This design was run with a modified .lib file in place of the original IHP SG13G2 PDK's. Gate delays, capacitances and power were changed (see the excerpt below), so these are not the results of the original IHP SG13G2. The PDK's .lef, .gds and wire RC files are unchanged.

File: config.mk
export PLATFORM = ihp-sg13g2
export DESIGN_NAME = score_keeper
export DESIGN_NICKNAME = d
export VERILOG_FILES = /design/src/rtl/score_pkg.sv /design/src/rtl/score_keeper_debounce.sv /design/src/rtl/score_keeper.sv
export SDC_FILE = /design/constraint.sdc
export NUM_CORES = 1
export LEC_CHECK = 0
export BUFFER_PORTS_ARGS = -buffer_cell sg13g2_buf_4
export CAP_MARGIN = 20
export CORE_ASPECT_RATIO = 2
export CORE_MARGIN = 22
export CORE_UTILIZATION = 41
export DETAILED_ROUTE_END_ITERATION = 10
export LIB_FILES = /design/modified/sg13g2_stdcell_typ_1p20V_25C.lib
export SYNTH_ARGS = -nofsm -noshare
export SYNTH_HDL_FRONTEND = slang
export SYNTH_HIERARCHICAL = 1
export SYNTH_SLANG_ARGS = --single-unit
File: constraint.sdc
create_clock -name clk -period 1.45 [get_ports clk]
set_input_delay 0.29 -clock clk [delete_from_list [all_inputs] [get_ports clk]]
set_output_delay 0.29 -clock clk [all_outputs]
set_load 0.01 [all_outputs]
File: src/rtl/score_pkg.sv
// Shared types and default timing constants for the score keeper and its
// input filter.
package score_pkg;

    typedef enum logic [1:0] {
        S_IDLE,
        S_PLAY,
        S_WIN
    } state_t;

    localparam int SCORE_W                 = 3;
    localparam int DEFAULT_DEBOUNCE_CYCLES = 500000;
    localparam int DEFAULT_BLINK_CYCLES    = 25000000;

endpackage

File: src/rtl/score_keeper_debounce.sv
// Two-flop synchronizer followed by a stable-count filter; dout only moves
// after the synchronized input has disagreed with it for DEBOUNCE_CYCLES cycles.
module debounce
    import score_pkg::*;
#(
    parameter int DEBOUNCE_CYCLES = DEFAULT_DEBOUNCE_CYCLES
) (
    input  logic clk,
    input  logic rst_n,
    input  logic din,
    output logic dout
);

    localparam int               CNT_W    = $clog2(DEBOUNCE_CYCLES);
    localparam logic [CNT_W-1:0] CNT_LAST = CNT_W'(DEBOUNCE_CYCLES - 1);

    logic             r_sync1;
    logic             r_sync2;
    logic             r_level;
    logic [CNT_W-1:0] r_cnt;

    // Any agreement with the current level restarts the stability count.
    always_ff @(posedge clk or negedge rst_n) begin
        if (!rst_n) begin
            r_sync1 <= 1'b0;
            r_sync2 <= 1'b0;
            r_level <= 1'b0;
            r_cnt   <= '0;
        end else begin
            r_sync1 <= din;
            r_sync2 <= r_sync1;
            if (r_sync2 == r_level) begin
                r_cnt <= '0;
            end else if (r_cnt == CNT_LAST) begin
                r_level <= r_sync2;
                r_cnt   <= '0;
            end else begin
                r_cnt <= r_cnt + 1'b1;
            end
        end
    end

    assign dout = r_level;

endmodule

File: src/rtl/score_keeper.sv
// Game score producer: debounced hit events drive a saturating score through
// the IDLE/PLAY/WIN state machine, and WIN requests a blinking display.
module score_keeper
    import score_pkg::*;
#(
    parameter int DEBOUNCE_CYCLES = DEFAULT_DEBOUNCE_CYCLES,
    parameter int BLINK_CYCLES    = DEFAULT_BLINK_CYCLES,
    parameter int MAX_SCORE       = 7
) (
    input  logic               clk,
    input  logic               rst_n,
    input  logic               hit_in,
    input  logic               start,
    input  logic               clear,
    output logic [SCORE_W-1:0] Score,
    output logic               win,
    output logic               blank,
    output logic               hit_ack
);

    localparam int                 BLINK_W    = $clog2(BLINK_CYCLES);
    localparam logic [BLINK_W-1:0] BLINK_LAST = BLINK_W'(BLINK_CYCLES - 1);
    localparam logic [SCORE_W-1:0] SCORE_MAX  = SCORE_W'(MAX_SCORE);

    logic               w_level;
    logic               w_hitEvent;
    logic [SCORE_W-1:0] w_scoreNext;
    logic               r_levelD;
    state_t             r_state;
    logic [SCORE_W-1:0] r_score;
    logic               r_win;
    logic               r_blank;
    logic               r_hitAck;
    logic [BLINK_W-1:0] r_blinkCnt;

    debounce #(
        .DEBOUNCE_CYCLES(DEBOUNCE_CYCLES)
    ) u_debounce (
        .clk  (clk),
        .rst_n(rst_n),
        .din  (hit_in),
        .dout (w_level)
    );

    // Only rising edges of the filtered level count; a held hit cannot re-fire.
    assign w_hitEvent  = w_level & ~r_levelD;
    assign w_scoreNext = r_score + 1'b1;

    always_ff @(posedge clk or negedge rst_n) begin
        if (!rst_n) begin
            r_levelD <= 1'b0;
        end else begin
            r_levelD <= w_level;
        end
    end

    always_ff @(posedge clk or negedge rst_n) begin
        if (!rst_n) begin
            r_state    <= S_IDLE;
            r_score    <= '0;
            r_win      <= 1'b0;
            r_blank    <= 1'b0;
            r_hitAck   <= 1'b0;
            r_blinkCnt <= '0;
        end else begin
            r_hitAck <= 1'b0;
            if (clear) begin
                r_state    <= S_IDLE;
                r_score    <= '0;
                r_win      <= 1'b0;
                r_blank    <= 1'b0;
                r_blinkCnt <= '0;
            end else begin
                case (r_state)
                    S_IDLE: begin
                        r_score <= '0;
                        if (start) begin
                            r_state <= S_PLAY;
                        end
                    end
                    S_PLAY: begin
                        if (w_hitEvent) begin
                            r_hitAck <= 1'b1;
                            r_score  <= w_scoreNext;
                            if (w_scoreNext == SCORE_MAX) begin
                                r_state    <= S_WIN;
                                r_win      <= 1'b1;
                                r_blank    <= 1'b0;
                                r_blinkCnt <= '0;
                            end
                        end
                    end
                    S_WIN: begin
                        r_win   <= 1'b1;
                        r_score <= SCORE_MAX;
                        if (r_blinkCnt == BLINK_LAST) begin
                            r_blinkCnt <= '0;
                            r_blank    <= ~r_blank;
                        end else begin
                            r_blinkCnt <= r_blinkCnt + 1'b1;
                        end
                    end
                    default: begin
                        r_state <= S_IDLE;
                    end
                endcase
            end
        end
    end

    assign Score   = r_score;
    assign win     = r_win;
    assign blank   = r_blank;
    assign hit_ack = r_hitAck;

endmodule

File: ihp-sg13g2_excerpts/config.mk
# Excerpt of ihp-sg13g2/config.mk
# The design's config.mk overrides what is set with ?=.
export DONT_USE_CELLS += \
sg13g2_lgcp_1 \
sg13g2_sighold \
sg13g2_slgcp_1 \
sg13g2_dfrbp_2
export CORE_MARGIN ?= 17.5
export PLACE_DENSITY ?= 0.65
export MIN_ROUTING_LAYER    ?= Metal2
export MAX_ROUTING_LAYER    ?= Metal5
File: ihp-sg13g2_excerpts/tech.lef
# Excerpt of ihp-sg13g2/lef/sg13g2_tech.lef
LAYER Metal2
  TYPE ROUTING ;
  DIRECTION VERTICAL ;
  PITCH 0.48 ;
  WIDTH 0.20 ;
END Metal2
LAYER Metal3
  TYPE ROUTING ;
  DIRECTION HORIZONTAL ;
  PITCH 0.42 ;
  WIDTH 0.20 ;
END Metal3
LAYER Metal4
  TYPE ROUTING ;
  DIRECTION VERTICAL ;
  PITCH 0.48 ;
  WIDTH 0.20 ;
END Metal4
LAYER Metal5
  TYPE ROUTING ;
  DIRECTION HORIZONTAL ;
  PITCH 0.42 ;
  WIDTH 0.20 ;
END Metal5
# Excerpt of ihp-sg13g2/lef/sg13g2_stdcell.lef
SITE CoreSite
  CLASS CORE ;
  SIZE 0.48 BY 3.78 ;
END CoreSite
File: ihp-sg13g2_excerpts/setRC.tcl
# Excerpt of ihp-sg13g2/setRC.tcl
# kohm/um and pF/um, for estimates until the routed wires are extracted.
set_layer_rc -layer Metal2 -resistance 2.53519E-03 -capacitance 1.69121E-04
set_layer_rc -layer Metal3 -resistance 1.54329E-03 -capacitance 1.82832E-04
set_layer_rc -layer Metal4 -resistance 6.31424E-04 -capacitance 1.66454E-04
set_layer_rc -layer Metal5 -resistance 6.84051E-04 -capacitance 8.57431E-05
set_wire_rc -signal -resistance 2.07259E-03 -capacitance 1.73072E-04
set_wire_rc -clock -resistance 2.48603E-03 -capacitance 1.44812E-04
File: ihp-sg13g2_excerpts/modified/cells.lib
/* Modified .lib (not the original IHP SG13G2 values) */
/* An excerpt, not the whole library; the values are the modified ones that the flow read. Cells:
   for some kinds of gate, the type with the most instances after synthesis of the first run. Some
   cells of the worst setup path after layout of the first run are included. Delay tables are given
   for some arcs of that path, cut to the rows and columns near its slews and loads. Where several
   tables fit an arc's edges, the slowest sets its delay; tables that set no delay on this path are
   left out. The other tables are samples, cut to their first index points. Everything else is left
   out. */
/* /design/modified/sg13g2_stdcell_typ_1p20V_25C.lib (modified) */
library (sg13g2_stdcell_typ_1p20V_25C) {
  delay_model : table_lookup;
  capacitive_load_unit (1,pf);
  leakage_power_unit : "1pW";
  time_unit : "1ns";
  voltage_unit : "1V";
  nom_voltage : 1.2;
  power_lut_template (POWER_7x7ds1) {
    variable_1 : input_transition_time;
    variable_2 : total_output_net_capacitance;
  }
  lu_table_template (TIMING_DELAY_7x7ds1) {
    variable_1 : input_net_transition;
    variable_2 : total_output_net_capacitance;
  }
  power_lut_template (passive_POWER_7x1ds1) {
    variable_1 : input_transition_time;
  }
  cell (sg13g2_a21oi_1) {
    area : 9.072;
    cell_leakage_power : 214.072;
    pin (Y) {
      direction : "output";
      function : "!((A1*A2)+B1)";
      max_capacitance : 0.3;
    }
    pin (A1) {
      direction : "input";
      capacitance : 0.00397837;
    }
    pin (A2) {
      direction : "input";
      capacitance : 0.00402533;
    }
    pin (B1) {
      direction : "input";
      capacitance : 0.00379934;
    }
  }
  cell (sg13g2_a221oi_1) {
    area : 14.5152;
    pin (Y) {
      direction : "output";
      function : "!((A1*A2)+(B1*B2)+C1)";
      max_capacitance : 0.3;
      timing () {
        related_pin : "B2";
        timing_sense : negative_unate;
        timing_type : combinational;
        when : "(A1 * !A2 * B1 * !C1)";
        cell_rise (TIMING_DELAY_7x7ds1) {
          index_1 ("0.0186, 0.0966, 0.174");
          index_2 ("0.001, 0.0234");
          values ( \
            "0.122363, 0.349866", \
            "0.155344, 0.384853", \
            "0.179537, 0.415349" \
          );
        }
      }
    }
    pin (A1) {
      direction : "input";
      capacitance : 0.00391585;
    }
    pin (A2) {
      direction : "input";
      capacitance : 0.00396326;
    }
    pin (B1) {
      direction : "input";
      capacitance : 0.00386038;
    }
    pin (B2) {
      direction : "input";
      capacitance : 0.00398718;
    }
    pin (C1) {
      direction : "input";
      capacitance : 0.00376979;
    }
  }
  cell (sg13g2_and4_1) {
    area : 14.5152;
    cell_leakage_power : 195.963;
    pin (X) {
      direction : "output";
      function : "(A*B*C*D)";
      max_capacitance : 0.3;
      timing () {
        related_pin : "A";
        timing_sense : positive_unate;
        timing_type : combinational;
        cell_rise (TIMING_DELAY_7x7ds1) {
          index_1 ("0.0186, 0.0966");
          index_2 ("0.001, 0.0234, 0.039");
          values ( \
            "0.0989912, 0.171086, 0.21073", \
            "0.125158, 0.197849, 0.237423" \
          );
        }
      }
    }
    pin (A) {
      direction : "input";
      capacitance : 0.00272524;
    }
    pin (B) {
      direction : "input";
      capacitance : 0.00287016;
    }
    pin (C) {
      direction : "input";
      capacitance : 0.00286487;
    }
    pin (D) {
      direction : "input";
      capacitance : 0.00287402;
    }
  }
  cell (sg13g2_buf_1) {
    area : 7.2576;
    cell_leakage_power : 99.2853;
    pin (X) {
      direction : "output";
      function : "A";
      max_capacitance : 0.3;
    }
    pin (A) {
      direction : "input";
      capacitance : 0.0026029;
    }
  }
  cell (sg13g2_buf_2) {
    area : 9.072;
    pin (X) {
      direction : "output";
      function : "A";
      max_capacitance : 0.6;
      timing () {
        related_pin : "A";
        timing_sense : positive_unate;
        timing_type : combinational;
        cell_rise (TIMING_DELAY_7x7ds1) {
          index_1 ("0.0186, 0.0966, 0.174");
          index_2 ("0.001, 0.0468");
          values ( \
            "0.0622358, 0.140084", \
            "0.103794, 0.182843", \
            "0.130684, 0.211376" \
          );
        }
      }
    }
    pin (A) {
      direction : "input";
      capacitance : 0.00301215;
    }
  }
  cell (sg13g2_dfrbpq_1) {
    area : 48.9888;
    cell_leakage_power : 464.57;
    pin (Q) {
      direction : "output";
      function : "IQ";
      max_capacitance : 0.3;
    }
    pin (CLK) {
      direction : "input";
      capacitance : 0.00252041;
      internal_power () {
        rise_power (passive_POWER_7x1ds1) {
          index_1 ("0.0186, 0.0966, 0.174");
          values ( \
            "0.0123724, 0.0119398, 0.0119693" \
          );
        }
      }
    }
    pin (D) {
      direction : "input";
      capacitance : 0.00129185;
    }
    pin (RESET_B) {
      direction : "input";
      capacitance : 0.00462886;
    }
    ff (IQ,IQN) {
      clear : "RESET_B'";
      clocked_on : "CLK";
      next_state : "D";
    }
  }
  cell (sg13g2_dfrbpq_2) {
    area : 50.8032;
    pin (Q) {
      direction : "output";
      function : "IQ";
      max_capacitance : 0.6;
      timing () {
        related_pin : "CLK";
        timing_sense : non_unate;
        timing_type : rising_edge;
        cell_rise (TIMING_DELAY_7x7ds1) {
          index_1 ("0.0186, 0.0966, 0.174");
          index_2 ("0.001, 0.0468");
          values ( \
            "0.200975, 0.287094", \
            "0.246034, 0.332142", \
            "0.276858, 0.362947" \
          );
        }
      }
    }
    pin (CLK) {
      direction : "input";
      capacitance : 0.00252894;
    }
    pin (D) {
      direction : "input";
      capacitance : 0.00129518;
    }
    pin (RESET_B) {
      direction : "input";
      capacitance : 0.00466896;
    }
    ff (IQ,IQN) {
      clear : "RESET_B'";
      clocked_on : "CLK";
      next_state : "D";
    }
  }
  cell (sg13g2_inv_1) {
    area : 5.4432;
    cell_leakage_power : 95.1348;
    pin (Y) {
      direction : "output";
      function : "!(A)";
      max_capacitance : 0.3;
      timing () {
        related_pin : "A";
        timing_sense : negative_unate;
        timing_type : combinational;
        cell_rise (TIMING_DELAY_7x7ds1) {
          index_1 ("0.0186, 0.0966, 0.174");
          index_2 ("0.001, 0.0234");
          values ( \
            "0.0232381, 0.0959335", \
            "0.0450117, 0.143938", \
            "0.055889, 0.181964" \
          );
        }
      }
    }
    pin (A) {
      direction : "input";
      capacitance : 0.00349829;
    }
  }
  cell (sg13g2_mux2_1) {
    area : 18.144;
    cell_leakage_power : 342.411;
    pin (X) {
      direction : "output";
      function : "(!S*A0)+(S*A1)";
      max_capacitance : 0.3;
      timing () {
        related_pin : "A0";
        timing_sense : positive_unate;
        timing_type : combinational;
        cell_rise (TIMING_DELAY_7x7ds1) {
          index_1 ("0.0186, 0.0966");
          index_2 ("0.001, 0.0234, 0.039");
          values ( \
            "0.0987584, 0.187037, 0.242526", \
            "0.143152, 0.231846, 0.287456" \
          );
        }
      }
    }
    pin (A0) {
      direction : "input";
      capacitance : 0.00314202;
    }
    pin (A1) {
      direction : "input";
      capacitance : 0.00325961;
    }
    pin (S) {
      direction : "input";
      capacitance : 0.00570685;
    }
  }
  cell (sg13g2_nand2_1) {
    area : 7.2576;
    cell_leakage_power : 160.866;
    pin (Y) {
      direction : "output";
      function : "!(A*B)";
      max_capacitance : 0.3;
    }
    pin (A) {
      direction : "input";
      capacitance : 0.00380943;
    }
    pin (B) {
      direction : "input";
      capacitance : 0.00393112;
    }
  }
  cell (sg13g2_nand3b_1) {
    area : 12.7008;
    pin (Y) {
      direction : "output";
      function : "!(!A_N*B*C)";
      max_capacitance : 0.3;
      timing () {
        related_pin : "C";
        timing_sense : negative_unate;
        timing_type : combinational;
        cell_fall (TIMING_DELAY_7x7ds1) {
          index_1 ("0.0186, 0.0966, 0.174");
          index_2 ("0.001, 0.0234");
          values ( \
            "0.0674629, 0.219868", \
            "0.0954483, 0.254185", \
            "0.114162, 0.283391" \
          );
        }
      }
    }
    pin (A_N) {
      direction : "input";
      capacitance : 0.00293378;
    }
    pin (B) {
      direction : "input";
      capacitance : 0.00392448;
    }
    pin (C) {
      direction : "input";
      capacitance : 0.00394659;
    }
  }
  cell (sg13g2_nor2_1) {
    area : 7.2576;
    cell_leakage_power : 122.727;
    pin (Y) {
      direction : "output";
      function : "!(A+B)";
      max_capacitance : 0.3;
      timing () {
        related_pin : "A";
        timing_sense : negative_unate;
        timing_type : combinational;
        cell_rise (TIMING_DELAY_7x7ds1) {
          index_1 ("0.0186, 0.0966");
          index_2 ("0.001, 0.0234");
          values ( \
            "0.0369142, 0.152167", \
            "0.0577373, 0.179555" \
          );
        }
      }
      internal_power () {
        related_pin : "B";
        rise_power (POWER_7x7ds1) {
          index_1 ("0.0186, 0.0966, 0.174");
          index_2 ("0.001, 0.0234");
          values ( \
            "0.0025335, 0.00300736", \
            "0.00243888, 0.00272008", \
            "0.00261365, 0.00269499" \
          );
        }
      }
    }
    pin (A) {
      direction : "input";
      capacitance : 0.00316231;
    }
    pin (B) {
      direction : "input";
      capacitance : 0.00303582;
    }
  }
  cell (sg13g2_o21ai_1) {
    area : 9.072;
    cell_leakage_power : 192.493;
    pin (Y) {
      direction : "output";
      function : "!((A1+A2)*B1)";
      max_capacitance : 0.3;
      timing () {
        related_pin : "A1";
        timing_sense : negative_unate;
        timing_type : combinational;
        cell_rise (TIMING_DELAY_7x7ds1) {
          index_1 ("0.0186, 0.0966, 0.174");
          index_2 ("0.001, 0.0234");
          values ( \
            "0.0474575, 0.158775", \
            "0.0676973, 0.181783", \
            "0.0808576, 0.201473" \
          );
        }
      }
      internal_power () {
        related_pin : "B1";
        rise_power (POWER_7x7ds1) {
          index_1 ("0.0186, 0.0966");
          index_2 ("0.001, 0.0234, 0.039");
          values ( \
            "0.0017434, 0.00227209, 0.00226424", \
            "0.00158552, 0.00202911, 0.00206923" \
          );
        }
      }
    }
    pin (A1) {
      direction : "input";
      capacitance : 0.00310183;
    }
    pin (A2) {
      direction : "input";
      capacitance : 0.00307335;
    }
    pin (B1) {
      direction : "input";
      capacitance : 0.00295286;
    }
  }
  cell (sg13g2_or3_1) {
    area : 12.7008;
    cell_leakage_power : 196.296;
    pin (X) {
      direction : "output";
      function : "(A+B+C)";
      max_capacitance : 0.3;
    }
    pin (A) {
      direction : "input";
      capacitance : 0.0028796;
    }
    pin (B) {
      direction : "input";
      capacitance : 0.00280567;
    }
    pin (C) {
      direction : "input";
      capacitance : 0.00266742;
    }
  }
  cell (sg13g2_or4_1) {
    area : 14.5152;
    pin (X) {
      direction : "output";
      function : "(A+B+C+D)";
      max_capacitance : 0.3;
      timing () {
        related_pin : "D";
        timing_sense : positive_unate;
        timing_type : combinational;
        cell_fall (TIMING_DELAY_7x7ds1) {
          index_1 ("0.0186, 0.0966, 0.174");
          index_2 ("0.001, 0.0234, 0.039");
          values ( \
            "0.156196, 0.252457, 0.298962", \
            "0.184899, 0.281554, 0.327636", \
            "0.211508, 0.308606, 0.355027" \
          );
        }
      }
    }
    pin (A) {
      direction : "input";
      capacitance : 0.00287251;
    }
    pin (B) {
      direction : "input";
      capacitance : 0.00277184;
    }
    pin (C) {
      direction : "input";
      capacitance : 0.00273547;
    }
    pin (D) {
      direction : "input";
      capacitance : 0.00264434;
    }
  }
  cell (sg13g2_xnor2_1) {
    area : 14.5152;
    cell_leakage_power : 362.267;
    pin (Y) {
      direction : "output";
      function : "!(A^B)";
      max_capacitance : 0.3;
      timing () {
        related_pin : "A";
        timing_sense : non_unate;
        timing_type : combinational;
        cell_rise (TIMING_DELAY_7x7ds1) {
          index_1 ("0.0186, 0.0966, 0.174");
          index_2 ("0.001, 0.0234");
          values ( \
            "0.0592917, 0.203192", \
            "0.0893122, 0.238255", \
            "0.107961, 0.26854" \
          );
        }
      }
    }
    pin (A) {
      direction : "input";
      capacitance : 0.00500339;
    }
    pin (B) {
      direction : "input";
      capacitance : 0.0045286;
    }
  }
}
The following results are with the modified .lib, not the original.
* Word-level counts from Yosys, hierarchy flattened
Index checks and enable logic that the tools add are counted.
** Operators by class
- $add $sub $neg :: 3
- Multiply operators :: 0
- Div/mod/pow operators :: 0
- $lt $le $gt $ge :: 0
- Eq/ne operators :: 11
- Shift-type cells :: 0
- Mux-type cells :: 27
- Bitwise operators :: 4
- Reduce and logical (&&, ||, !) cells :: 8
** Operators by type and width (number)
- $mux W25 :: 4
- $pmux W25 S2 :: 1
- $mux W19 :: 2
- $add A25 B1 Y25 const B :: 1
- $eq A25 B25 Y1 const B :: 1
- $add A19 B1 Y19 const B :: 1
- $eq A19 B19 Y1 const B :: 1
- $ne A3 B3 Y1 const B :: 4
- $mux W1 :: 10
- $pmux W3 S3 :: 1
- $mux W2 :: 4
- $reduce_and A4 Y1 :: 2
- $mux W3 :: 2
- $pmux W2 S3 :: 1
- $pmux W1 S2 :: 2
- $reduce_and A2 Y1 :: 2
- $reduce_bool A4 Y1 :: 1
- $add A3 B1 Y3 const B :: 1
- $eq A3 B3 Y1 const B :: 1
- $not A1 Y1 :: 3
- $reduce_and A3 Y1 :: 1
- $reduce_bool A3 Y1 :: 1
- $eq A2 B1 Y1 const B :: 1
- $eq A2 B2 Y1 const B :: 1
- 4 further kinds :: 4
** Word-level totals
- Flip-flop bits (word level) :: 56
- Latch bits :: 0
- Bits in writable memories :: 0
- ROM bits :: 0
- Bits of input ports :: 5
- Output and inout bits :: 6
- Logic and storage cells :: 64
- Memories :: 0

* Depth between registers and ports, before layout
Gate-level depths: netlist of the first run.
- Depth after elaboration :: 6
- Gate-level depth with buffers :: 7
- Mapped depth without buffers :: 5

* Cells and area by module
The synthesis of the first run kept the hierarchy.
** Modules (own cells, without submodules)
- score_keeper :: times used 1, cells each 206, area each 3358.3 um^2, seq. area each 1665.6 um^2
- debounce :: times used 1, cells each 106, area each 1921.4 um^2, seq. area each 1077.8 um^2

* Worst setup path after synthesis of the first run
OpenSTA, ideal clock, no wires.
- Path kind :: register to register
- Start :: register r_state[0]
- End :: register r_blinkCnt[15]
- Setup time :: 0.150 ns
- Arrival time :: 1.351 ns
- Data required time :: 1.300 ns
- Setup slack :: -0.050 ns
- Stages on the path, launching flop included :: 8
- Buffers on the path :: 2
- Path through :: dfrbpq_1 buf_8 nand3b_1 or4_1 a21o_1 buf_4 nor3_1 mux2_1
** Between the ends
- Longest elaborated chain between the ends :: 3
** RTL lines
- from (decl) :: line score_keeper.sv:29 : state_t r_state;
- from (signal assigned) :: line score_keeper.sv:59 : r_state <= S_IDLE;
- from (signal assigned) :: line score_keeper.sv:68 : r_state <= S_IDLE;
- from (signal assigned) :: line score_keeper.sv:78 : r_state <= S_PLAY;
- $eq A2 B1 Y1 / $eq A2 B2 Y1 (equally long branches) :: line score_keeper.sv:74 : case (r_state)
- $ne A3 B3 Y1 (no line), or another cell as far along
- $reduce_and A3 Y1 (no line) / $mux W25 (equally long branches)
- to (signal assigned) :: line score_keeper.sv:100 : r_blinkCnt <= r_blinkCnt + 1'b1;
- to (decl) :: line score_keeper.sv:34 : logic [BLINK_W-1:0] r_blinkCnt;
Parallel ways exist; a longest one is shown, timed or not.
A chain may end at the register's enable or synchronous reset.

* Worst setup path in the final report of the first run
- Start :: register r_state[0]
- End :: register r_blinkCnt[22]
The elaborated chain is that of the path after synthesis.

* Use of the excerpt's cells after synthesis of the first run
** Cells by type
- dfrbpq_1 :: number 56, total area 2743.4 um^2
- nor2_1 :: number 38, total area 275.8 um^2
- o21ai_1 :: number 25, total area 226.8 um^2
- nand2_1 :: number 21, total area 152.4 um^2
- a21oi_1 :: number 20, total area 181.4 um^2
- inv_1 :: number 18, total area 98.0 um^2
- xnor2_1 :: number 14, total area 203.2 um^2
- or3_1 :: number 10, total area 127.0 um^2
- buf_1 :: number 8, total area 58.1 um^2
- mux2_1 :: number 7, total area 127.0 um^2
- nand3b_1 :: number 7, total area 88.9 um^2
- or4_1 :: number 4, total area 58.1 um^2
- a221oi_1 :: number 2, total area 29.0 um^2
- and4_1 :: number 2, total area 29.0 um^2
- buf_2 :: number 2, total area 18.1 um^2
- types not in the excerpt (17) :: number 78, total area 863.5 um^2
- all cells :: number 312, total area 5279.8 um^2

* Cell delays on the worst setup path of the routed design of the first run
Loads are pin plus wire capacitance. Wire resistance can move a delay away from a plain table lookup.
** Launch
- Path kind :: register to register
- Launch clock arrival :: 0.2069 ns
** Arc by arc
- dfrbpq_2 :: timing arc CLK -> Q, transitions rise -> rise, input wire delay 0.0000 ns, input slew 0.0322 ns, fanout 3, output load 0.0116 pF, cell delay 0.2288 ns
- nand3b_1 :: timing arc C -> Y, transitions rise -> fall, input wire delay 0.0001 ns, input slew 0.0451 ns, fanout 2, output load 0.0060 pF, cell delay 0.1115 ns
- or4_1 :: timing arc D -> X, transitions fall -> fall, input wire delay 0.0000 ns, input slew 0.0886 ns, fanout 3, output load 0.0247 pF, cell delay 0.2819 ns
- a21oi_2 :: timing arc A1 -> Y, transitions fall -> rise, input wire delay 0.0007 ns, input slew 0.1195 ns, fanout 4, output load 0.0181 pF, cell delay 0.1440 ns
- buf_2 :: timing arc A -> X, transitions rise -> rise, input wire delay 0.0002 ns, input slew 0.1379 ns, fanout 3, output load 0.0145 pF, cell delay 0.1417 ns
- nand4_1 :: timing arc B -> Y, transitions rise -> fall, input wire delay 0.0002 ns, input slew 0.0489 ns, fanout 1, output load 0.0055 pF, cell delay 0.1320 ns
- a221oi_1 :: timing arc B2 -> Y, transitions fall -> rise, input wire delay 0.0000 ns, input slew 0.1226 ns, fanout 1, output load 0.0036 pF, cell delay 0.1907 ns
** End of the path
- Arrival time :: 1.4388 ns
- Data required time :: 1.4802 ns
- Setup slack :: 0.0415 ns

The following results are with the modified .lib, not the original.
==> run metrics, run 1 <==
Critical Path Start r_state[0]; worst-path maximum fanout 4; tap cells 0; Slew @ Worst Pin 272 ps; P_sw 0.000400 W; Fin Setup TNS 0 ps; CTS Sinks 56; yosys warns 4; RSZ-0062 raised after global routing yes; Metal4 WL 128 um; Total GRT Usage 5.00%; CTS clk-pin slew, worst paths 30 ps; vias in the first global route 2441; Flop pwr share 72.9%; Post-route DRC 0; grt total ovfl 0; die area 25400 um2; Worst R2R Setup Slack 40 ps; First DRT Iteration DRCs 120; critical path required time 1480 ps; CORE AREA 12700 um2; Peak Freq 710 MHz; post-layout util 48.5%; largest net degree at the start of global routing 9; CTS Buffer Depth 2; Cell variety after synth 32; Initial Utilization 41.5%; R2R Path Start r_state[0]; HP Class in -> reg; CTS Root Cell buf_8; initial antenna violation count 0; ys flop type dfrbpq_1; global-route wire length before repair 14400 um; Rel. slew slack 89.1%; Hold Violations, Final 0; # IOs 11; Worst Reg2Reg Path Length in Cells 6; critical path class reg -> reg; fin. max-slew vios 0; Syn Nets 317; maximum vdd drop 0.00298 V; nets@finish 399; DP HPWL 6450 um; Post-Syn Area 5280 um2; fillers 760; Lkg Pwr 738 nW; Clk Latency, worst-skew pair 210 ps; HP Start hit_in; clock power share 24.6%; count leader, synth dfrbpq_1; antenna-violating nets left 0; Metal3 Wirelength 3210 um; Worst setup EP type flop; Multi-input gate area 2340 um2; Worst setup SP type flop; GPL Wtd Cong 0.479; synth top area cells dfrbpq_1 52%, nor2_1 5.2%, o21ai_1 4.3%, xnor2_1 3.8%, a21oi_1 3.4%; Combinational Power Share 2.5%; CP arrival 1440 ps; WL Metal2 5160 um; Area Growth Syn to Fin 16.9%; max_cap viols 0; Routed WL 8500 um; status completed; Worst Skew 4.53 ps; Avg WL per Cell 21.7 um; fraction of layout cells with a size suffix above 1 13.8%; Fin Hold WS 181 ps; sequential cell area fraction in the yosys report 52.0%; Mapped Cells 312; 1st-pass router iterations 4; Synth area leader dfrbpq_1; Register Area 2760 um2; DR vias/cell 6.31; Die Span Y 204 um; Synth Register Bits 56; CTS Buf Count 9; Net Sw Frac 12.4%; max-fanout violation count 0; setup violators final 0; Total Power 0.00324 W; num rows 42; share of the synthesized area in the top cell type 52.0%; # port buffers 10; die width 124 um; Inserted Diodes 0; Max H-tree Level 3; FF-to-FF End r_blinkCnt[22]; PwrDens 525 nW/um2; crit path time final 1410 ps; crit share post-route 97.1%; DR vias 2472; CTS tree built; Commonest cells post-synth 56 x dfrbpq_1, 38 x nor2_1, 25 x o21ai_1; Int Pwr 0.00284 W; crit path to r_blinkCnt[22]; syn_area_per_cell 16.9 um2
==> per-stage QoR <==
stage / instance area [um2] / worst slack, ps / std cells
after floorplan: 5290 / 11.4 / 312
after global placement: 5820 / 1.64 / 374
after global routing: 6170 / -55.2 / 392
after detailed placement: 5820 / 10.3 / 374
after CTS: 6040 / 0.0127 / 383
final: 6170 / 41.5 / 392
==> power groups by stage <==
stage                     Clock [W]  Combinational [W]  Sequential, W
after detailed placement          0          0.0000809        0.00238
after floorplan                   0          0.0000335        0.00238
after global routing       0.000878          0.0000907        0.00236
after global placement            0          0.0000806        0.00238
final                      0.000796          0.0000811        0.00236
after CTS                  0.000821          0.0000815        0.00236
==> critical path, stage by stage (launching register included) <==
cell and delay [ps]:
dfrbpq_2 230, nand3b_1 110, or4_1 280, a21oi_2 140
buf_2 140, nand4_1 130, a221oi_1 190
==> how the worst min path moves through the flow <==
| stage | slack [ps] | cells past startpoint | end |
|---|---|---|---|
| after floorplan | 220 | 0 | u_debounce/r_sync2 |
| after global placement | 220 | 0 | u_debounce/r_sync2 |
| after detailed placement | 230 | 0 | u_debounce/r_sync2 |
| after CTS | 170 | 1 | u_debounce/r_sync1 |
| after global routing | 150 | 1 | u_debounce/r_sync1 |
| final | 180 | 1 | u_debounce/r_sync1 |
==> cell families after synthesis <==
| logic type | Yosys count | share of synthesized area, % |
|---|---|---|
| buffers and inverters | 31 | 4.47 |
| XOR/XNOR | 20 | 5.50 |
| multiplexers | 7 | 2.41 |
| flip-flops | 56 | 52.0 |
| AND/OR/NAND/NOR | 144 | 25.8 |
| AO/OA/AOI/OAI | 54 | 9.89 |
==> metal layers <==
metal   vias up  share of wire [%]  GRT usage [%]
Metal5        -                  0              0
Metal4        0                1.5              0
Metal3       38                 38           6.60
Metal2     1128                 61           14.4
Metal1     1306                  -              -
==> layout make-up <==
| class | count | share of cell area [%] |
|---|---|---|
| Timing Repair Buffer | 84 | 12.4 |
| Inverter | 18 | 1.59 |
| Multi-Input combinational cell | 225 | 37.9 |
| Sequential cell | 56 | 44.7 |
| Clock buffer | 9 | 3.44 |
==> what timing repair did <==
action,4_1_cts,5_1_grt
hold buffers,0,0
setup buffers,0,10
gates resized for setup,0,19
endpoints found under the setup margin,0,21
==> state kept, by name, summed over array words and instances, names as in the netlist <==
name and cells:
blank 1, u_debounce/r_cnt 19, u_debounce/dout 1, r_levelD 1
u_debounce/r_sync1 1, Score 3, win 1, hit_ack 1
r_state 2, r_blinkCnt 25, u_debounce/r_sync2 1
==> layout by cell type, fill, tap and decap left out <==
master     n
a21o_1     1
or2_1      4
buf_1     57
xor2_1     6
a21oi_2    1
or4_1      4
nand2_2    2
a221oi_1   2
and3_2     1
nor2b_1    4
nand2b_1   3
nor4_2     2
xnor2_1   14
nand4_1   15
buf_2     11
or3_1     10
a21o_2     2
nor2_2     1
nor2_1    37
buf_8     11
and2_1     1
nand2_1   19
nor4_1    10
dfrbpq_1  49
a22oi_1    3
o21ai_1   25
nand3b_1   7
and4_1     2
inv_1     18
nand3_1   14
mux2_1     7
dfrbpq_2   7
nor3_1     5
buf_4     14
and3_1     1
a21oi_1   20
nor3_2     2
Power figures use the tool's default switching activity.
==> run 2, diff against run 1 <==
- clock period: 1.45 -> 1.4 ns (I/O delays scaled with it)
The following results are with the modified .lib, not the original.
==> run metrics, run 2 (synthesis gave the netlist of run 1 again) <==
global-route wire length before repair 15000 um (was 14400 um); max-fanout violation count 0 (unchanged); Combinational Power Share 2.7% (was 2.5%); CTS Buf Count 9 (unchanged); CTS Buffer Depth 2 (unchanged); Inserted Diodes 0 (unchanged); critical path class reg -> reg (unchanged); initial antenna violation count 0 (unchanged); nets@finish 408 (was 399); GPL Wtd Cong 0.478 (was 0.479); Flop pwr share 72.6% (was 72.9%); Placed Instances 381 (was 374); maximum vdd drop 0.00540 V (was 0.00298 V); die width 124 um (unchanged); setup violators final 0 (unchanged); Clk Latency, worst-skew pair 210 ps (about the same); Metal4 WL 535 um (was 128 um); vias in the first global route 2396 (was 2441); # port buffers 10 (unchanged); Worst R2R Setup Slack 0.7 ps (was 40 ps); Slew @ Worst Pin 280 ps (was 272 ps); tap cells 0 (unchanged); Total GRT Usage 5.22% (was 5.00%); crit path time final 1400 ps (was 1410 ps); largest net degree at the start of global routing 9 (unchanged); HP Class in -> reg (unchanged); CTS Sinks 56 (unchanged); num rows 42 (unchanged); crit share post-route 100% (was 97.1%); max reg flops 25 (unchanged); DR vias/cell 6.28 (was 6.31); DP HPWL 7220 um (was 6450 um); # IOs 11 (unchanged); DR vias 2520 (was 2472); Setup Slack @ Placement -2.57 ps (was 10.3 ps); grt total ovfl 0 (unchanged); final cell count without fillers 401 (was 392); Post-route DRC 0 (unchanged); Crit path largest cell delay 270 ps (was 280 ps); worst-path maximum fanout 5 (was 4); Reg with most FFs r_blinkCnt (unchanged); critical path required time 1460 ps (was 1480 ps); Worst Reg2Reg Path Length in Cells 6 (unchanged); Area Growth Syn to Fin 20.0% (was 16.9%); R2R Path Start r_levelD (was r_state[0]); Routed WL 9240 um (was 8500 um); Lkg Pwr 720 nW (was 738 nW); CTS clk-pin slew, worst paths 30 ps (about the same); Rel. slew slack 88.8% (was 89.1%); Worst setup SP type flop (unchanged); Die Span Y 204 um (unchanged); Worst Skew 2.71 ps (was 4.53 ps); Net Sw Frac 12.6% (was 12.4%); most frequent cells in the layout 61 x buf_1, 46 x dfrbpq_1, 37 x nor2_1 (was 57 x buf_1, 49 x dfrbpq_1, 37 x nor2_1); status completed (unchanged); P_sw 0.000422 W (was 0.000400 W); Worst setup EP type flop (unchanged); Peak Freq 715 MHz (was 710 MHz); CP arrival 1460 ps (was 1440 ps); 1st-pass router iterations 4 (unchanged); RSZ-0062 raised after global routing yes (unchanged); antenna-violating nets left 0 (unchanged); Hold Violations, Final 0 (unchanged); Avg WL per Cell 23.0 um (was 21.7 um); max_cap viols 0 (unchanged); Critical Path Start r_levelD (was r_state[0]); fin worst setup slack 0.692 ps (was 41.5 ps); WL Metal2 5690 um (was 5160 um); die area 25400 um2 (unchanged); Int Pwr 0.00294 W (was 0.00284 W); Initial Utilization 41.5% (unchanged); CTS tree built (unchanged); post-layout util 49.8% (was 48.5%); fraction of layout cells with a size suffix above 1 15.5% (was 13.8%); Total Power 0.00336 W (was 0.00324 W); CP Cell Sequence nand3b_1 > or4_1 > a21o_2 > buf_8 > nor3_2 > mux2_1 (was nand3b_1 > or4_1 > a21oi_2 > buf_2 > nand4_1 > a221oi_1); CTS Root Cell buf_8 (unchanged); First DRT Iteration DRCs 153 (was 120); CORE AREA 12700 um2 (unchanged); FF-to-FF End r_blinkCnt[15] (was r_blinkCnt[22]); Max H-tree Level 3 (unchanged); PwrDens 531 nW/um2 (was 525 nW/um2); crit path max-delay cell type or4_1 (unchanged); crit path to r_blinkCnt[15] (was r_blinkCnt[22]); Metal3 Wirelength 3010 um (was 3210 um); fin. max-slew vios 0 (unchanged); commonest non-fill, non-tap cell in the layout buf_1 (unchanged); clock power share 24.7% (was 24.6%)
==> run 2: changes by cell type in the layout (fill, tap and decap cells not counted), sizes merged <==
cell	previous run	this run
buf	93	102
==> run 2: final cells by class <==
type / count / area [um2]
multi-input combinational: 225 / 2360
sequential: 56 / 2760
fill: 751 / 6390
timing repair buffer: 93 / 905
clock buffer: 9 / 212
inverter: 18 / 98.0
==> run 2: metrics by stage <==
step | hold WS [ps] | instance area [um2] | setup TNS [ps]
after floorplan | 221 | 5290 | -107
after global placement | 223 | 5870 | 0
after detailed placement | 225 | 5870 | -2.57
after CTS | 160 | 6110 | -4.74
after global routing | 153 | 6330 | -851
final | 173 | 6330 | 0
==> run 2: how the worst min path moves through the flow <==
stage                    endpoint               start  slack (ps)  cells after the start
2_1_floorplan  u_debounce/r_sync2  u_debounce/r_sync1         220                      0
3_3_place_gp   u_debounce/r_sync2  u_debounce/r_sync1         220                      0
3_5_place_dp   u_debounce/r_sync2  u_debounce/r_sync1         220                      0
4_1_cts        u_debounce/r_sync1              hit_in         160                      1
5_1_grt        u_debounce/r_sync1              hit_in         150                      1
6_report       u_debounce/r_sync1              hit_in         170                      1
==> run 2: critical path: cells and delay by family, from the launching register on <==
family	cells	cell delay, ps
compound gates	1	230
mux	1	210
simple gates	3	490
flops	1	210
buf+inv	1	120
==> run 2: layer usage <==
metal / vias to the layer above / part of all wire (%) / track usage, %
Metal1: 1328 / - / -
Metal2: 1124 / 62 / 16.6
Metal3: 68 / 33 / 5.72
Metal4: 0 / 5.8 / 0
Metal5: - / 0 / 0
==> run 2: power by group through the flow <==
stage	clock, W	combinational [W]	sequential (W)
floorplan	0	0.0000347	0.00247
global placement	0	0.0000846	0.00246
detailed placement	0	0.0000857	0.00246
CTS	0.000851	0.0000866	0.00244
global route	0.000903	0.0000995	0.00244
finish	0.000831	0.0000893	0.00244
==> run 2: timing repair <==
action,4_1_cts,5_1_grt
setup buffers,1,10
pin swaps,1,10
resized for setup,1,28
gates cloned,0,0
endpoints found under the setup margin,3,27
hold buffers,0,0
==> run 3, diff against run 2 <==
- CORE_UTILIZATION: 41 -> 47
- PLACE_DENSITY: not set -> 0.65
- RECOVER_POWER: not set -> 25
The following results are with the modified .lib, not the original.
==> run metrics, run 3 (synthesis gave the netlist of run 1 again) <==
CORE AREA 11000 um2 (was 12700 um2); die width 119 um (was 124 um); largest net degree at the start of global routing 9 (unchanged); Rel. slew slack 88.3% (was 88.8%); Lkg Pwr 546 nW (was 720 nW); P_sw 0.000414 W (was 0.000422 W); critical path required time 1420 ps (was 1460 ps); fin area 6190 um2 (was 6330 um2); Metal4 usage 0.295% (was 0%); 1st-pass router iterations 4 (unchanged); status completed (unchanged); Metal3 Usage GRT 6.52% (was 5.72%); routing usage on Metal2 16.8% (was 16.6%); Fin Setup TNS 0 ps (unchanged); vias in the first global route 2367 (was 2396); Routed WL 8570 um (was 9240 um); global-route wire length before repair 14000 um (was 15000 um); Combinational Power Share 2.6% (was 2.7%); antenna-violating nets left 0 (unchanged); CTS Root Cell buf_8 (unchanged); Total GRT Usage 5.55% (was 5.22%); initial antenna violation count 0 (unchanged); Slew @ Worst Pin 294 ps (was 280 ps); # port buffers 10 (unchanged); CTS Sinks 56 (unchanged); Area Growth Syn to Fin 17.2% (was 20.0%); dpl cell area 5840 um2 (was 5870 um2); num rows 39 (was 42); hold buffer count at CTS 0 (unchanged); Worst setup EP type flop (unchanged); Metal4 WL 675 um (was 535 um); First DRT Iteration DRCs 148 (was 153); Max H-tree Level 3 (unchanged); Hold Violations, Final 0 (unchanged); Worst Skew 2.68 ps (was 2.71 ps); Clk Latency, worst-skew pair 210 ps (about the same); Net Sw Frac 12.3% (was 12.6%); Worst setup SP type flop (unchanged); most frequent cells in the layout 63 x buf_1, 50 x dfrbpq_1, 37 x nor2_1 (was 61 x buf_1, 46 x dfrbpq_1, 37 x nor2_1); CTS clk-pin slew, worst paths 30 ps (about the same); CTS Buf Count 9 (unchanged); CTS tree built (unchanged); setup violators final 0 (unchanged); crit path time final 1380 ps (was 1400 ps); CP arrival 1400 ps (was 1460 ps); WL Metal2 5030 um (was 5690 um); Peak Freq 724 MHz (was 715 MHz); CTS Buffer Depth 2 (unchanged); Post-route DRC 0 (unchanged); HP Class reg -> reg (was in -> reg); maximum vdd drop 0.00497 V (was 0.00540 V); fillers 600 (was 751); Die Span Y 194 um (was 204 um); GR peak layer Metal2 (unchanged); Fin Hold WS 250 ps (was 173 ps); grt total ovfl 0 (unchanged); commonest non-fill, non-tap cell in the layout buf_1 (unchanged); max_cap viols 0 (unchanged); Flop pwr share 72.9% (was 72.6%); tap cells 0 (unchanged); Avg WL per Cell 21.6 um (was 23.0 um); nets@finish 404 (was 408); Reg with most FFs r_blinkCnt (unchanged); Metal3 Wirelength 2870 um (was 3010 um); # IOs 11 (unchanged); Inserted Diodes 0 (unchanged); PwrDens 541 nW/um2 (was 531 nW/um2); clock power share 24.6% (was 24.7%); Int Pwr 0.00294 W (about the same); max-fanout violation count 0 (unchanged); DR vias/cell 6.31 (was 6.28); DR vias 2507 (was 2520); Initial Utilization 48.1% (was 41.5%); DP HPWL 6490 um (was 7220 um); RSZ-0062 raised after global routing yes (unchanged); GPL Wtd Cong 0.467 (was 0.478); fin. max-slew vios 0 (unchanged); worst-path maximum fanout 4 (was 5); fraction of layout cells with a size suffix above 1 12.6% (was 15.5%); critical path class reg -> reg (unchanged); crit share post-route 98.7% (was 100%); die area 23100 um2 (was 25400 um2); max reg flops 25 (unchanged); post-layout util 56.4% (was 49.8%)
[run 3: cell type report]
class | instances | area (um2) | area share [%]
sequential | 56 | 2750 | 44.5
inverter | 18 | 98.0 | 1.58
multi-input combinational | 225 | 2330 | 37.7
clock buffer | 9 | 212 | 3.43
timing repair buffer | 89 | 793 | 12.8
[run 3: worst max-delay path, cell delays in order, from the launching register on]
cell	delay, ps
dfrbpq_1	210
nand3b_1	140
or4_1	250
a21o_2	210
or4_1	230
a221oi_1	160
[run 3: timing repair]
action / 4_1_cts / 5_1_grt
resized for setup: 5 / 14
endpoints found under the setup margin: 11 / 23
setup buffers: 2 / 9
pin swaps: 1 / 5
[run 3: per-stage QoR]
step | setup WS, ps | instances | total power, W
after floorplan | -38.6 | 312 | 0.00250
after global placement | -9.69 | 377 | 0.00255
after detailed placement | -59.4 | 377 | 0.00255
after CTS | -13.4 | 388 | 0.00338
after global routing | -53.4 | 397 | 0.00343
final | 18.0 | 397 | 0.00335
[run 3: path summary, 6_finish.rpt]
path,from,end,slack (ps),cells past startpoint
max,r_levelD,r_blinkCnt[17],20,5
min,u_debounce/r_sync1,u_debounce/r_sync2,250,0
max reg2reg,r_levelD,r_blinkCnt[17],20,5
min reg2reg,u_debounce/r_sync1,u_debounce/r_sync2,250,0
max in group asynchronous,rst_n,u_debounce/r_cnt[4],510,3
min in group asynchronous,rst_n,u_debounce/r_cnt[18],400,1
[run 3: power by group through the flow]
stage,Sequential [W],Clock [W],Combinational (W)
2_1_floorplan,0.00247,0,0.0000347
3_3_place_gp,0.00246,0,0.0000875
3_5_place_dp,0.00246,0,0.0000880
4_1_cts,0.00244,0.000856,0.0000884
5_1_grt,0.00244,0.000895,0.0000957
6_report,0.00244,0.000823,0.0000854
[run 3: layer usage]
| metal | vias to the layer above | part of all wire, % |
|---|---|---|
| Metal1 | 1321 | - |
| Metal2 | 1100 | 59 |
| Metal3 | 86 | 33 |
| Metal4 | 0 | 7.9 |
| Metal5 | - | 0 |
